### config.mk
export PLATFORM = ihp-sg13g2
export DESIGN_NAME = rgb_fpga_row_scheduler
export DESIGN_NICKNAME = d
export VERILOG_FILES = /design/src/rtl/rgb_fpga_row_scheduler.sv
export SDC_FILE = /design/constraint.sdc
export NUM_CORES = 1
export LEC_CHECK = 0
export CAP_MARGIN = 5
export CELL_PAD_IN_SITES_DETAIL_PLACEMENT = 0
export CELL_PAD_IN_SITES_GLOBAL_PLACEMENT = 1
export CORE_ASPECT_RATIO = 0.75
export CORE_UTILIZATION = 50
export DETAILED_ROUTE_END_ITERATION = 12
export DONT_BUFFER_PORTS = 1
export PLACE_DENSITY_LB_ADDON = 0.1
export SLEW_MARGIN = 20
export SYNTH_ARGS = -nofsm -noshare
export SYNTH_HDL_FRONTEND = slang
export SYNTH_SLANG_ARGS = --single-unit
### constraint.sdc
create_clock -name clk -period 1.6 [get_ports clk]
set_input_delay 0.4 -clock clk [delete_from_list [all_inputs] [get_ports clk]]
set_output_delay 0.4 -clock clk [all_outputs]
set_load 0.01 [all_outputs]
### src/rtl/rgb_fpga_row_scheduler.sv
// Row sequencer for the RGB matrix line engine: fetch a row, start the line
// engine, wait for all PWM sub-frames, blank, advance the row address.
module rgb_fpga_row_scheduler #(
    parameter int ROWS         = 16,
    parameter int ADDR_W       = 4,
    parameter int BLANK_CYCLES = 4,
    parameter int TIMEOUT      = 65535
) (
    input  logic              clk,
    input  logic              rst_n,
    input  logic              enable,
    output logic              fb_rd_en,
    output logic [ADDR_W-1:0] fb_rd_row,
    input  logic              fb_rd_valid,
    input  logic [255:0]      fb_rd_data,
    output logic [255:0]      line_data,
    output logic              line_start,
    input  logic              line_rdy,
    output logic [ADDR_W-1:0] row_addr,
    output logic              blank,
    output logic              frame_done,
    output logic              timeout_err
);

    localparam int WD_W = $clog2(TIMEOUT + 1);
    localparam int BC_W = $clog2(BLANK_CYCLES + 1);
    localparam logic [ADDR_W-1:0] ROW_LAST = ADDR_W'(ROWS - 1);
    localparam logic [WD_W-1:0]   WD_MAX   = WD_W'(TIMEOUT);
    localparam logic [BC_W-1:0]   BC_MAX   = BC_W'(BLANK_CYCLES);

    typedef enum logic [2:0] {
        IDLE,
        FETCH,
        WAIT_DATA,
        START,
        RUN,
        BLANK
    } state_t;

    state_t            state, state_nxt;
    logic [ADDR_W-1:0] row_cnt, row_cnt_nxt;
    logic              armed, armed_nxt;
    logic [WD_W-1:0]   wd_cnt, wd_cnt_nxt;
    logic [BC_W-1:0]   blk_cnt, blk_cnt_nxt;
    logic [ADDR_W-1:0] fb_rd_row_nxt, row_addr_nxt;
    logic              fb_rd_en_nxt, line_start_nxt, blank_nxt;
    logic              frame_done_nxt, timeout_err_nxt;
    logic              capture, go_blank;

    always_comb begin
        state_nxt       = state;
        row_cnt_nxt     = row_cnt;
        armed_nxt       = armed;
        wd_cnt_nxt      = wd_cnt;
        blk_cnt_nxt     = blk_cnt;
        fb_rd_row_nxt   = fb_rd_row;
        row_addr_nxt    = row_addr;
        frame_done_nxt  = 1'b0;
        timeout_err_nxt = timeout_err;
        capture         = 1'b0;
        go_blank        = 1'b0;

        case (state)
            IDLE:      state_nxt = FETCH;
            FETCH:     state_nxt = WAIT_DATA;
            WAIT_DATA: begin
                if (fb_rd_valid) begin
                    capture   = 1'b1;
                    state_nxt = START;
                end
            end
            START: begin
                state_nxt  = RUN;
                armed_nxt  = 1'b0;
                wd_cnt_nxt = WD_W'(1);
            end
            RUN: begin
                // wd_cnt holds the number of RUN cycles including the current one
                if (wd_cnt == WD_MAX) begin
                    timeout_err_nxt = 1'b1;
                    go_blank        = 1'b1;
                end else if (armed && line_rdy) begin
                    go_blank = 1'b1;
                end else begin
                    wd_cnt_nxt = wd_cnt + 1'b1;
                    if (!line_rdy)
                        armed_nxt = 1'b1;
                end
            end
            BLANK: begin
                if (blk_cnt == BC_MAX)
                    state_nxt = FETCH;
                else
                    blk_cnt_nxt = blk_cnt + 1'b1;
            end
            default:   state_nxt = IDLE;
        endcase

        if (go_blank) begin
            state_nxt   = BLANK;
            blk_cnt_nxt = BC_W'(1);
            if (row_cnt == ROW_LAST) begin
                row_cnt_nxt    = '0;
                frame_done_nxt = 1'b1;
            end else begin
                row_cnt_nxt = row_cnt + 1'b1;
            end
            row_addr_nxt = row_cnt_nxt;
        end

        // Outputs are registered from the next state so they align with it
        fb_rd_en_nxt   = (state_nxt == FETCH);
        line_start_nxt = (state_nxt == START);
        blank_nxt      = !(state_nxt == START || state_nxt == RUN);
        if (state_nxt == FETCH)
            fb_rd_row_nxt = row_cnt_nxt;
    end

    always_ff @(posedge clk) begin
        if (!rst_n || !enable) begin
            state       <= IDLE;
            row_cnt     <= '0;
            armed       <= 1'b0;
            wd_cnt      <= '0;
            blk_cnt     <= '0;
            fb_rd_en    <= 1'b0;
            fb_rd_row   <= '0;
            line_start  <= 1'b0;
            row_addr    <= '0;
            blank       <= 1'b1;
            frame_done  <= 1'b0;
            timeout_err <= 1'b0;
        end else begin
            state       <= state_nxt;
            row_cnt     <= row_cnt_nxt;
            armed       <= armed_nxt;
            wd_cnt      <= wd_cnt_nxt;
            blk_cnt     <= blk_cnt_nxt;
            fb_rd_en    <= fb_rd_en_nxt;
            fb_rd_row   <= fb_rd_row_nxt;
            line_start  <= line_start_nxt;
            row_addr    <= row_addr_nxt;
            blank       <= blank_nxt;
            frame_done  <= frame_done_nxt;
            timeout_err <= timeout_err_nxt;
        end
    end

    // Row data survives a disable so the panel content is not disturbed
    always_ff @(posedge clk) begin
        if (!rst_n)
            line_data <= '0;
        else if (capture && enable)
            line_data <= fb_rd_data;
    end

endmodule

# Yosys cells after proc, flatten, opt, wreduce, memory -nomap -nowiden
# Index checks and enable logic that the tools add are counted.
[totals]
regBits = 296
word_cells = 73
output_inout_bits = 269
[classes]
addsub = 3
reduce_logical = 17
mux = 22
bitwise_logic = 2
eq_ne = 15
[ops]
columns = ["operator", "n"]
rows = [
  ["$mux 16", 2],
  ["$pmux 16 s2", 1],
  ["$pmux 3 s6", 1],
  ["$add 16x1->16 const B", 1],
  ["$eq 16x16->1 const B", 1],
  ["$eq 3x3->1 const B", 4],
  ["$mux 1", 12],
  ["$eq 3x2->1 const B", 3],
  ["$mux 3", 3],
  ["$mux 4", 2],
  ["$ne 2x2->1 const B", 4],
  ["$eq 3x1->1 const B", 2],
  ["$reduce_and 2->1", 3],
  ["$add 4x1->4 const B", 1],
  ["$eq 4x4->1 const B", 1],
  ["$reduce_and 4->1", 1],
  ["$reduce_bool 2->1", 2],
  ["$reduce_or 2->1", 2],
  ["$add 3x1->3 const B", 1],
  ["$logic_not 1->1", 3],
  ["$logic_not 3->1", 1],
  ["$reduce_and 3->1", 1],
  ["$logic_and 1x1->1", 2],
  ["$logic_or 1x1->1", 2],
  ["other kinds (2)", 3],
]

# Longest topological paths before layout
# Gate-level depths: netlist (run 1).
[logic_depth]
word_depth = 8
depth_mapped = 10

# Worst setup path before layout (run 1)
# No wires, ideal clock.
[synth_path]
kind = "input-to-reg"
from = "input enable"
to = "register line_data[187]"
path_stages = 7
setup_time_ns = 0.117
t_arrival_ns = 1.171
slack_ns = 0.312
n_path_buf = 3
cell_sequence = "nand2_1 -> nor4_1 -> buf_2 -> buf_4 -> buf_2 -> mux2_1 -> and2_1"
[synth_via]
elab_chain_cells = 1
[synth_rtl]
columns = ["element", "line_no", "source"]
rows = [
  ["from (decl)", "11", "input logic enable,"],
  ["$logic_and 1x1->1", "153", "else if (capture && enable)"],
  ["to (signal assigned)", "154", "line_data <= fb_rd_data;"],
  ["to (decl)", "16", "output logic [255:0] line_data,"],
]
# Every way passes these cells.
# A chain may end at the register's enable or synchronous reset.

# Worst setup path after layout (run 1)
[layout_path]
from = "register state[1]"
to = "register wd_cnt[14]"
[layout_via]
elab_chain_cells = 3
[layout_rtl]
columns = ["element", "line_no", "source"]
rows = [
  ["from (decl)", "40", "state_t state, state_nxt;"],
  ["from (signal assigned)", "134", "state <= state_nxt;"],
  ["$eq 3x3->1 / $eq 3x2->1 (equally long branches)", "63", "case (state)"],
  ["$ne 2x2->1 (no source line) / $reduce_bool 2->1 (equally long branches)", "n/a", ""],
  ["$reduce_and 3->1 (no source line)", "n/a", ""],
  ["to (signal assigned)", "137", "wd_cnt <= wd_cnt_nxt;"],
  ["to (decl)", "43", "logic [WD_W-1:0] wd_cnt, wd_cnt_nxt;"],
]
# Parallel ways exist; a longest one is shown, timed or not.

==> run summary, run 1 <==
Critical path endpoint category = register
Grt ovf = 0
Pwr Density = 591 mW/mm2
Inst Count DP = 1,347
CTS Buffer Depth = 3
Area delta synth->final = 17.2%
Final WS setup = 123 ps
Logic gate share of total power = 1.4%
Clk network pwr share = 37.2%
Crit-path leading delay family = simple AND/OR/NAND/NOR gates
Worst Hold Class = in -> reg
Ys Warns = 1
First-pass GRT wire length = 72,600 um
Worst-Margin Slew = 384 ps
Hold Violations, Final = 0
CTS tree = built
Crit-path slowest cell = a221oi_1
Worst IR Drop VDD = 0.00893 V
DR WL Metal4 = 329 um
Status = complete, no violations
CTS clk-pin slew, worst paths = 20 ps
GP Congestion = 0.607
CP max FO = 7
Row cnt = 49
Reg power frac = 61.4%
Insertion delay to the later sink of the worst-skew pair = 300 ps
Final setup fails = 0
GRT Overall Usage = 10.2%
Input/output buffers = 0
RSZ-0062 raised after global routing = no
Setup crit start kind = register
Die Wd = 287 um
Synth Flop Type = dfrbpq_1
CORE AREA = 0.0466 mm2
Metal3 wire length = 24,500 um
Drt initial violations = 429
Part of the cycle the worst path needs = 92.3%
Initial antenna violation count = 0
Starting density of the core = 51.2%
CTS Sinks = 296
Max Clock Freq = 677 MHz
Vias in the first global route = 8,407
Cells after Synth = 1,054
Worst path cell trace = nand2b_1 -> nor4_2 -> a221oi_1 -> buf_4 -> nand4_1 -> xor2_1 -> nor2_1
Fin Clk Skew = 4.77 ps
Setup slack, reg-to-reg = 120 ps
IO Count = 530
Largest net degree at the start of global routing = 260
Worst setup path category = reg -> reg
Total CTS buffers = 46
Hold_buf cts = 0
Syn Std Cell Area = 0.0238 mm2
Place WS = -150 ps
Chip Height = 224 um
Sw Ratio = 13.9%
Share of layout cells above drive strength 1 = 6.45%
Max-slew headroom = 84.7%
Pins over their fanout limit = 0
Routed vias = 7,818
Maxcap violations = 0
Post-DP HPWL = 42,400 um
P_leak = 1.34 uW
Crit path largest cell delay = 350 ps
Nets = 1,656
Sequential area share after synthesis = 60.8%
Full die area = 0.0644 mm2
Fin crit period = 1480 ps
DR WL/cell = 37.4 um
Worst Path Buf+Inv = 1
Fillers = 2,266
Well Taps = 0
Final WL = 52,200 um
Diode count = 0
Non-Filler Instances = 1,396
DRC = 0
Max-slew violation count = 0
H-Tree Depth = 3
Switch Pwr = 2300 uW
Post-synthesis register bit count = 296
Crit path arrival time = 1650 ps
Pre-Repair DR Iteration Count = 4
Via density = 5.60
Routed Antenna Nets = 0
Metal2 wire length = 27,300 um
Power Internal = 14,200 uW
Syn_area_per_cell = 22.6 um2
Yosys cell types = 33
Clk root buf = buf_8
WP data required = 1770 ps
[cell usage in the layout, fill, tap and decap left out, drive strengths merged]
master  instances
dfrbpq        296
a21o            5
nand3b          2
nor2           27
a21oi          21
mux2          256
nand2b         11
nand4           4
tiehi         296
nand2          18
nor4            4
nor3           13
buf           121
o21ai          18
nor2b           2
inv             6
and2          266
and4            1
a221oi          1
xor2           10
xnor2           5
a22oi           1
nand3          10
or2             2
[cells in the mapped netlist, types with 5 or more instances]
library cell    n  area, um2
buf_8           7        165
mux2_1        256       4640
a21o_1          5       63.5
and2_1        266       2410
nor3_1         12        109
nand2b_1       10       90.7
nand2_1        17        123
dfrbpq_1      296      14500
buf_1          32        232
buf_4           5       72.6
buf_2          30        272
inv_1           6       32.7
o21ai_1        18        163
a21oi_1        18        163
xor2_1         10        145
nor2_1         26        189
xnor2_1         5       72.6
nand3_1        10       90.7
[power groups by stage]
stage                     Clock [uW]  Combinational [uW]  Sequential, uW
after floorplan                    0                 242           10200
after global placement             0                 218           10200
after detailed placement           0                 219           10200
after CTS                       6230                 221           10100
after global routing            6470                 264           10100
final                           6150                 233           10100
[sequential cells by signal, indices dropped and copies added (netlist names), 3 cells and up]
| name | flops |
|---|---|
| line_data | 256 |
| fb_rd_row | 4 |
| wd_cnt | 16 |
| row_cnt | 4 |
| state | 3 |
| row_addr | 4 |
| blk_cnt | 3 |
[worst paths after layout]
kind | start | end | depth (start not counted)
setup / recovery | state[1]$_SDFF_PP0_ | wd_cnt[14]$_SDFFE_PP0P_ | 7
hold / removal | rst_n | line_data[207]$_SDFFE_PN0P_ | 1
setup reg to reg | state[1]$_SDFF_PP0_ | wd_cnt[14]$_SDFFE_PP0P_ | 7
hold reg to reg | armed$_SDFFE_PP0P_ | armed$_SDFFE_PP0P_ | 2
[worst register-to-register path, stage by stage, from the launching register on]
cell	delay, ps
dfrbpq_1	230
nand2b_1	150
nor4_2	80
a221oi_1	350
buf_4	230
nand4_1	130
xor2_1	120
nor2_1	60
[per-layer routing]
metal | part of all wire, % | track usage (%)
Metal2 | 52 | 24.1
Metal3 | 47 | 17.2
Metal4 | 0.63 | 0
Metal5 | 0 | 0
[logic make-up after synthesis]
kind of cell           after synthesis  share of synthesized area, %
AO/OA/AOI/OAI                       46                          1.92
AND/OR/NAND/NOR                    360                          13.6
multiplexers                       256                          19.5
flip-flops                         296                          60.8
buffers and inverters               80                          3.25
other                                1                        0.0304
XOR/XNOR                            15                         0.913
[final cells by class]
type | instances | area (um2) | share of cell area (%)
repair buffers | 72 | 670 | 2.40
multi-input cells | 677 | 8570 | 30.7
tie cells | 296 | 2150 | 7.69
clock buffers | 49 | 2030 | 7.25
flip-flops and latches | 296 | 14500 | 51.9
inverters | 6 | 32.7 | 0.117
[what timing repair did]
action                                  4_1_cts  5_1_grt
setup buffers                                 0        0
gates resized for setup                       2        2
endpoints found under the setup margin       16       68
[metrics by stage]
| step | setup TNS (ps) | cell area [um2] | utilization [%] | total power (uW) | hold WS, ps |
|---|---|---|---|---|---|
| floorplan | 0 | 26000 | - | 10400 | 269 |
| global placement | 0 | 25900 | 55.6 | 10400 | 288 |
| detailed placement | -2330 | 25900 | 55.6 | 10400 | 291 |
| CTS | 0 | 27900 | 60.0 | 16600 | 223 |
| global route | 0 | 28000 | 60.0 | 16900 | 200 |
| finish | 0 | 28000 | 60.0 | 16500 | 206 |
No activity file was read; power rests on OpenSTA's default activity.
==> run 2: changes to the inputs <==
--- a/config.mk
+++ b/config.mk
@@ -9,6 +9,7 @@
 export CELL_PAD_IN_SITES_DETAIL_PLACEMENT = 0
 export CELL_PAD_IN_SITES_GLOBAL_PLACEMENT = 1
 export CORE_ASPECT_RATIO = 0.75
+export CORE_MARGIN = 25
 export CORE_UTILIZATION = 50
 export DETAILED_ROUTE_END_ITERATION = 12
 export DONT_BUFFER_PORTS = 1
==> run 2 against run 1 <==
  * First-iteration DRC count shrank 20%
  * Combinational power grew 4%
  * Power is essentially flat
  * Die area grew 12%
  * Final area grew 0.55%
  * Cell count shrank 0.14%
  * Clock skew grew 2.0 ps
  * Critical path depth grew 2
  * Clock power is essentially flat
  * Setup slack gained 30 ps
  * Register-to-register slack gained 30 ps
  * Non-clock buffer count shrank 2
  * Largest power group unchanged
  * Highest routed layer unchanged
==> run summary, run 2 (synthesized netlist as in run 1, its figures left out) <==
Status = complete, no violations
GRT Overall Usage = 9.51% (-0.67 points)
CP max FO = 8 (+1)
CORE AREA = 0.0466 mm2 (unchanged)
H-Tree Depth = 3 (unchanged)
Well Taps = 0 (unchanged)
Clk root buf = buf_8
Worst-Margin Slew = 360 ps (-24.1 ps)
Via density = 5.60 (about the same)
Setup crit start kind = register
Max-slew violation count = 0 (unchanged)
Input/output buffers = 0 (unchanged)
Largest register FFs = 256 (unchanged)
Crit path largest cell delay = 210 ps (-140 ps)
Crit. Startpoint = state[1]$_SDFF_PP0_
Pins over their fanout limit = 0 (unchanged)
Top flop regs = line_data x256, wd_cnt x16
CTS clk-pin slew, worst paths = 20 ps (about the same)
Critical path endpoint category = register
Setup total negative slack = 0 ps (unchanged)
Most frequent cells in the layout = dfrbpq_1 (296), tiehi (296), and2_1 (266)
Crit-path slowest cell = nor4_2
Maxcap violations = 0 (unchanged)
Total CTS buffers = 46 (unchanged)
Largest register by flop count = line_data
Hold Violations, Final = 0 (unchanged)
Final setup fails = 0 (unchanged)
DR WL/cell = 39.3 um (+5.0%)
WP data required = 1770 ps (about the same)
DRC = 0 (unchanged)
Largest net degree at the start of global routing = 260 (unchanged)
RSZ-0062 raised after global routing = no
Placed cell areas = 0.0260 mm2 (+0.47%)
Hold Slack = 208 ps (+2.71 ps)
Nets = 1,654 (-0.12%)
Part of the cycle the worst path needs = 90.4% (-1.9 points)
Post-DP HPWL = 44,800 um (+5.6%)
Finished Cell Area = 0.0281 mm2 (+0.55%)
Pwr Density = 587 mW/mm2 (-0.57%)
Reg2reg start = state[1]$_SDFF_PP0_
Most used cell, CP = buf_1
Die Wd = 302 um (+5.2%)
Share of layout cells above drive strength 1 = 6.96% (+0.51 points)
Vias in the first global route = 8,396 (-0.13%)
Max Clock Freq = 691 MHz (+2.1%)
Worst path cell trace = buf_1 -> nand2b_1 -> nor4_2 -> a221oi_1 -> buf_2 -> buf_1 -> nor2_1 -> nand2_1 -> o21ai_1
Chip Height = 239 um (+6.7%)
Initial antenna violation count = 0 (unchanged)
Worst setup path category = reg -> reg
Total power = 16,500 uW (about the same)
Row cnt = 49 (unchanged)
Drt initial violations = 343 (-20%)
Final WS setup = 154 ps (+30.2 ps)
Pre-Repair DR Iteration Count = 4 (unchanged)
Fin crit period = 1450 ps (-30.2 ps)
Fin Clk Skew = 6.74 ps (+1.97 ps)
Worst Hold Class = in -> reg
GP Congestion = 0.611 (+0.66%)
CTS Buffer Depth = 3 (unchanged)
Crit path arrival time = 1620 ps (-30 ps)
Routed vias = 7,812 (-0.077%)
First-pass GRT wire length = 74,700 um (+2.8%)
Starting density of the core = 51.2% (unchanged)
Diode count = 0 (unchanged)
CTS Sinks = 296 (unchanged)
Insertion delay to the later sink of the worst-skew pair = 300 ps (about the same)
Full die area = 0.0723 mm2 (+12%)
Max-slew headroom = 85.7% (+0.96 points)
P_leak = 1.34 uW (-0.36%)
Worst hold start = rst_n
CTS tree = built
Final WL = 54,700 um (+4.9%)
Area delta synth->final = 17.9%
Routed Antenna Nets = 0 (unchanged)
IO Count = 530 (unchanged)
Hold_buf cts = 0 (unchanged)
Place WS = -85.0 ps (+65.1 ps)
Grt ovf = 0 (unchanged)
Worst IR Drop VDD = 0.0114 V (+28%)
## run 2: stage by stage
| stage | utilization (%) | instances |
|---|---|---|
| after floorplan | - | 1349 |
| after global placement | 55.9 | 1342 |
| after detailed placement | 55.9 | 1343 |
| after CTS | 60.2 | 1392 |
| after global routing | 60.3 | 1394 |
| final | 60.3 | 1394 |
## run 2: cell type report
type	instances	area, um2
fill	2257	18500
sequential	296	14500
multi-input combinational	677	8570
tie	296	2150
clock buffer	49	2030
timing repair buffer	70	824
inverter	6	32.7
## run 2: routing by layer
| layer | vias to the layer above | wire length, um | GRT usage, % |
|---|---|---|---|
| Metal5 | - | 0 | 0 |
| Metal4 | 0 | 318 | 0 |
| Metal1 | 4140 | - | - |
| Metal2 | 3630 | 29100 | 22.9 |
| Metal3 | 42 | 25300 | 15.8 |
## run 2: what timing repair did
| action | in CTS | in global routing |
|---|---|---|
| setup buffers | 0 | 2 |
| gates resized for setup | 0 | 1 |
| setup endpoints to repair | 0 | 14 |
## run 2: worst paths after layout
path	endpoint	slack [ps]	depth (start not counted)
max	wd_cnt[3]$_SDFFE_PP0P_	150	9
max reg2reg	wd_cnt[3]$_SDFFE_PP0P_	150	9
min	line_data[209]$_SDFFE_PN0P_	210	1
min reg2reg	wd_cnt[15]$_SDFFE_PP0P_	300	2
## run 2: worst max-delay path, delay by kind of cell, from the launching register on
family,cells,cell delay (ps)
flip-flops,1,170
AND/OR/NAND/NOR,4,590
AO/OA/AOI/OAI,2,160
buffers and inverters,3,400
## run 2: power by group
part           switching (uW)  internal [uW]
clock network            2100           4030
logic                     145           98.6
registers                42.4          10100
total                    2290          14200
==> run 3: changes to the inputs <==
--- a/config.mk
+++ b/config.mk
@@ -5,12 +5,13 @@
 export SDC_FILE = /design/constraint.sdc
 export NUM_CORES = 1
 export LEC_CHECK = 0
+export ABC_AREA = 1
 export CAP_MARGIN = 5
 export CELL_PAD_IN_SITES_DETAIL_PLACEMENT = 0
 export CELL_PAD_IN_SITES_GLOBAL_PLACEMENT = 1
 export CORE_ASPECT_RATIO = 0.75
 export CORE_MARGIN = 25
-export CORE_UTILIZATION = 50
+export CORE_UTILIZATION = 47
 export DETAILED_ROUTE_END_ITERATION = 12
 export DONT_BUFFER_PORTS = 1
 export PLACE_DENSITY_LB_ADDON = 0.1
==> constraint.sdc (replaced) <==
create_clock -name clk -period 1.6 [get_ports clk]
set_input_delay 0.08 -clock clk [delete_from_list [all_inputs] [get_ports clk]]
set_output_delay 0.08 -clock clk [all_outputs]
set_load 0.01 [all_outputs]
==> run 3 against run 2 <==
  * The run now ends with negative hold slack unresolved
  * Area after synthesis down 3.5%
  * Clock skew up 1.1 ps
  * Cell count up 45%
  * Power up 3.8%
  * Global-route usage up 1.5 points
  * Non-clock buffer count up 329
  * Sequential share of layout area down 6.4 points
  * Routed wire length up 16%
  * Fmax down 6.9%
  * Sequential power about the same
  * Critical path type unchanged
==> run summary, run 3 <==
Status = finished, violations left
Failing checks = negative hold slack
Worst path cell trace = nand2_2 -> nor3_2 -> nand3_1 -> nor3_2 -> nand3_1 -> nor3_2 -> nand3_1 -> buf_4 -> nand3_1 -> nand2_2 -> buf_8 -> buf_1 -> nor2_2 -> nor2_2
Top flop regs = line_data x256, wd_cnt x16
Nets = 2,277 (+38%)
Pre-Repair DR Iteration Count = 5 (+1)
Synth Flop Type = dfrbpq_1
Vias in the first global route = 11,000 (+31%)
Via density = 5.50 (-1.9%)
R2r worst-path depth = 14 (+5)
Synth top area cells = dfrbpq_1 (63%), a21oi_1 (11%), o21ai_1 (10%)
Reg2reg start = wd_cnt[1]$_SDFFE_PP0P_
Crit-path leading delay family = simple AND/OR/NAND/NOR gates
Ys Warns = 1 (unchanged)
Worst hold start = rst_n
Pwr Density = 534 mW/mm2 (-9.0%)
Final WS setup = 46.5 ps (-107 ps)
CTS clk-pin slew, worst paths = 30 ps (about the same)
Hold Slack = -92.2 ps (-301 ps)
DR WL/cell = 31.6 um (-20%)
Max Clock Freq = 644 MHz (-6.9%)
Hold Violations, Final = 127 (+127)
Total CTS buffers = 46 (unchanged)
Pins over their fanout limit = 0 (unchanged)
Input/output buffers = 0 (unchanged)
Setup crit start kind = register
RSZ-0062 raised after global routing = yes
Clk root buf = buf_8
Worst Hold Class = in -> reg
Setup slack, reg-to-reg = 50 ps (-110 ps)
CTS tree = built
Final WL = 63,700 um (+16%)
Drt initial violations = 719 (+110%)
Syn Std Cell Area = 0.0230 mm2 (-3.5%)
Crit path arrival time = 1740 ps (+120 ps)
DRC = 0 (unchanged)
Full die area = 0.0738 mm2 (+2.2%)
Syn_area_per_cell = 16.8 um2 (-26%)
CP max FO = 8 (unchanged)
Well Taps = 0 (unchanged)
Starting density of the core = 47.8% (-3.4 points)
Post-synthesis register bit count = 296 (unchanged)
Insertion delay to the later sink of the worst-skew pair = 310 ps (about the same)
Largest net degree at the start of global routing = 239 (-8.1%)
Place WS = -79.8 ps (+5.20 ps)
Initial antenna violation count = 0 (unchanged)
Routed Antenna Nets = 0 (unchanged)
Crit path largest cell delay = 190 ps (-20 ps)
First-pass GRT wire length = 90,900 um (+22%)
Worst IR Drop VDD = 0.0105 V (-7.9%)
Worst Path Buf+Inv = 3 (unchanged)
Critical path endpoint category = register
Most used cell, CP = nand3_1
Hold Path Depth = 2 (+1)
CTS Sinks = 296 (unchanged)
Largest register FFs = 256 (unchanged)
Area delta synth->final = 39.4%
Chip Height = 242 um (+1.0%)
Top-count cell post-synth = dfrbpq_1
GP Congestion = 0.630 (+3.0%)
Routed vias = 11,100 (+42%)
Total power = 17,100 uW (+3.8%)
Inst Count DP = 1,692 (+26%)
Diode count = 0 (unchanged)
Crit-path slowest cell = dfrbpq_2
IO Count = 530 (unchanged)
H-Tree Depth = 3 (unchanged)
CTS Buffer Depth = 3 (unchanged)
Final setup fails = 0 (unchanged)
Worst-Margin Slew = 279 ps (-80.3 ps)
Sequential area share after synthesis = 63.0% (+2.2 points)
Grt ovf = 0 (unchanged)
GRT Overall Usage = 11.0% (+1.5 points)
Biggest area consumer among synthesized cells = dfrbpq_1
CORE AREA = 0.0482 mm2 (+3.4%)
Max-slew violation count = 0 (unchanged)
Reg-to-Reg End = fb_rd_row[2]$_SDFFE_PP0P_
Min-Delay Endpoint = line_data[237]$_SDFFE_PN0P_
Synth cell count leaders = dfrbpq_1 (296), inv_1 (287), a21oi_1 (285)
Share of layout cells above drive strength 1 = 6.84% (-0.12 points)
Cells after Synth = 1,368 (+30%)
Fin crit period = 1550 ps (+107 ps)
Largest register by flop count = line_data
P_leak = 1.25 uW (-6.1%)
Fin Clk Skew = 7.82 ps (+1.08 ps)
Util after Layout = 66.6% (+6.3 points)
Worst setup path category = reg -> reg
Post-DP HPWL = 47,800 um (+6.8%)
Most frequent cells in the layout = tiehi (296), dfrbpq_1 (294), inv_1 (286)
Synth top area share = 63.0% (+2.2 points)
Die Wd = 305 um (+1.1%)
Part of the cycle the worst path needs = 97.1% (+6.7 points)
Yosys cell types = 26 (-21%)
WP data required = 1790 ps (+20 ps)
Maxcap violations = 0 (unchanged)
Most common cell after layout, fill and taps aside = tiehi
Max-slew headroom = 88.9% (+3.2 points)
Non-Filler Instances = 2,017 (+45%)
Row cnt = 50 (+2.0%)
==> run 3: cell types whose count changed after synthesis, sizes merged, moves of 5 or more <==
cell and delta:
a21oi +264, nand2 +32, buf +20, nor2 +16, nand2b -7, o21ai +243, mux2 -256, inv +285
xor2 -9, a21o -5, and2 -261
==> run 3: metrics by stage <==
stage	cell area, um2	setup TNS, ps
after global placement	25400	0
after detailed placement	25400	-1040
after floorplan	25200	0
final	32100	0
after CTS	31700	0
after global routing	32100	-2180
==> run 3: area by class of cell <==
class / instances / area [um2]
clock buffers: 49 / 2030
fillers: 2217 / 16100
inverters: 291 / 1610
multi-input cells: 686 / 6320
flip-flops and latches: 296 / 14500
tie cells: 296 / 2150
repair buffers: 399 / 5470
==> run 3: cells by family (layout without fill, tap and decap cells) <==
kind of cell / after synthesis / in the layout / synth area share [%]
AO/OA/AOI/OAI: 547 / 547 / 21.6
AND/OR/NAND/NOR: 135 / 135 / 4.89
buffers and inverters: 385 / 739 / 10.2
XOR/XNOR: 4 / 4 / 0.252
flip-flops: 296 / 296 / 63.0
other: 1 / 296 / 0.0315
==> run 3: worst max path at each step <==
stage | start | end | slack, ps | cells after the start
floorplan | wd_cnt[0]$_SDFFE_PP0P_ | wd_cnt[12]$_SDFFE_PP0P_ | 60 | 12
global placement | wd_cnt[1]$_SDFFE_PP0P_ | row_addr[0]$_SDFFE_PP0P_ | 8 | 12
detailed placement | wd_cnt[1]$_SDFFE_PP0P_ | row_addr[0]$_SDFFE_PP0P_ | -80 | 12
CTS | wd_cnt[1]$_SDFFE_PP0P_ | wd_cnt[3]$_SDFFE_PP0P_ | 0.2 | 14
global route | wd_cnt[1]$_SDFFE_PP0P_ | row_addr[0]$_SDFFE_PP0P_ | -110 | 14
finish | wd_cnt[1]$_SDFFE_PP0P_ | fb_rd_row[2]$_SDFFE_PP0P_ | 50 | 14
==> run 3: worst register-to-register path: cells and delay by family, from the launching register on <==
family                 cells  stage delay (ps)
buffers and inverters      3              280
and+or+nand+nor           11              970
DFF                        1              190
==> run 3: metal layers <==
layer	wire, um	vias to the layer above	global-route usage, %
Metal5	140	-	0.0925
Metal4	1950	6	0.256
Metal3	27900	288	17.1
Metal2	33700	5153	27.5
Metal1	-	5647	-
==> run 3: repair_timing <==
action	CTS	global route
hold buffers	261	0
setup buffers	2	11
pin swaps	1	16
endpoints found under the setup margin	26	32
hold endpoints to repair	259	0
resized for setup	4	52
cloned	0	0
==> run 3: power by group <==
group          internal, uW  switching, uW
registers             10100           70.7
logic                   434            324
clock network          4030           2140
total                 14600           2540
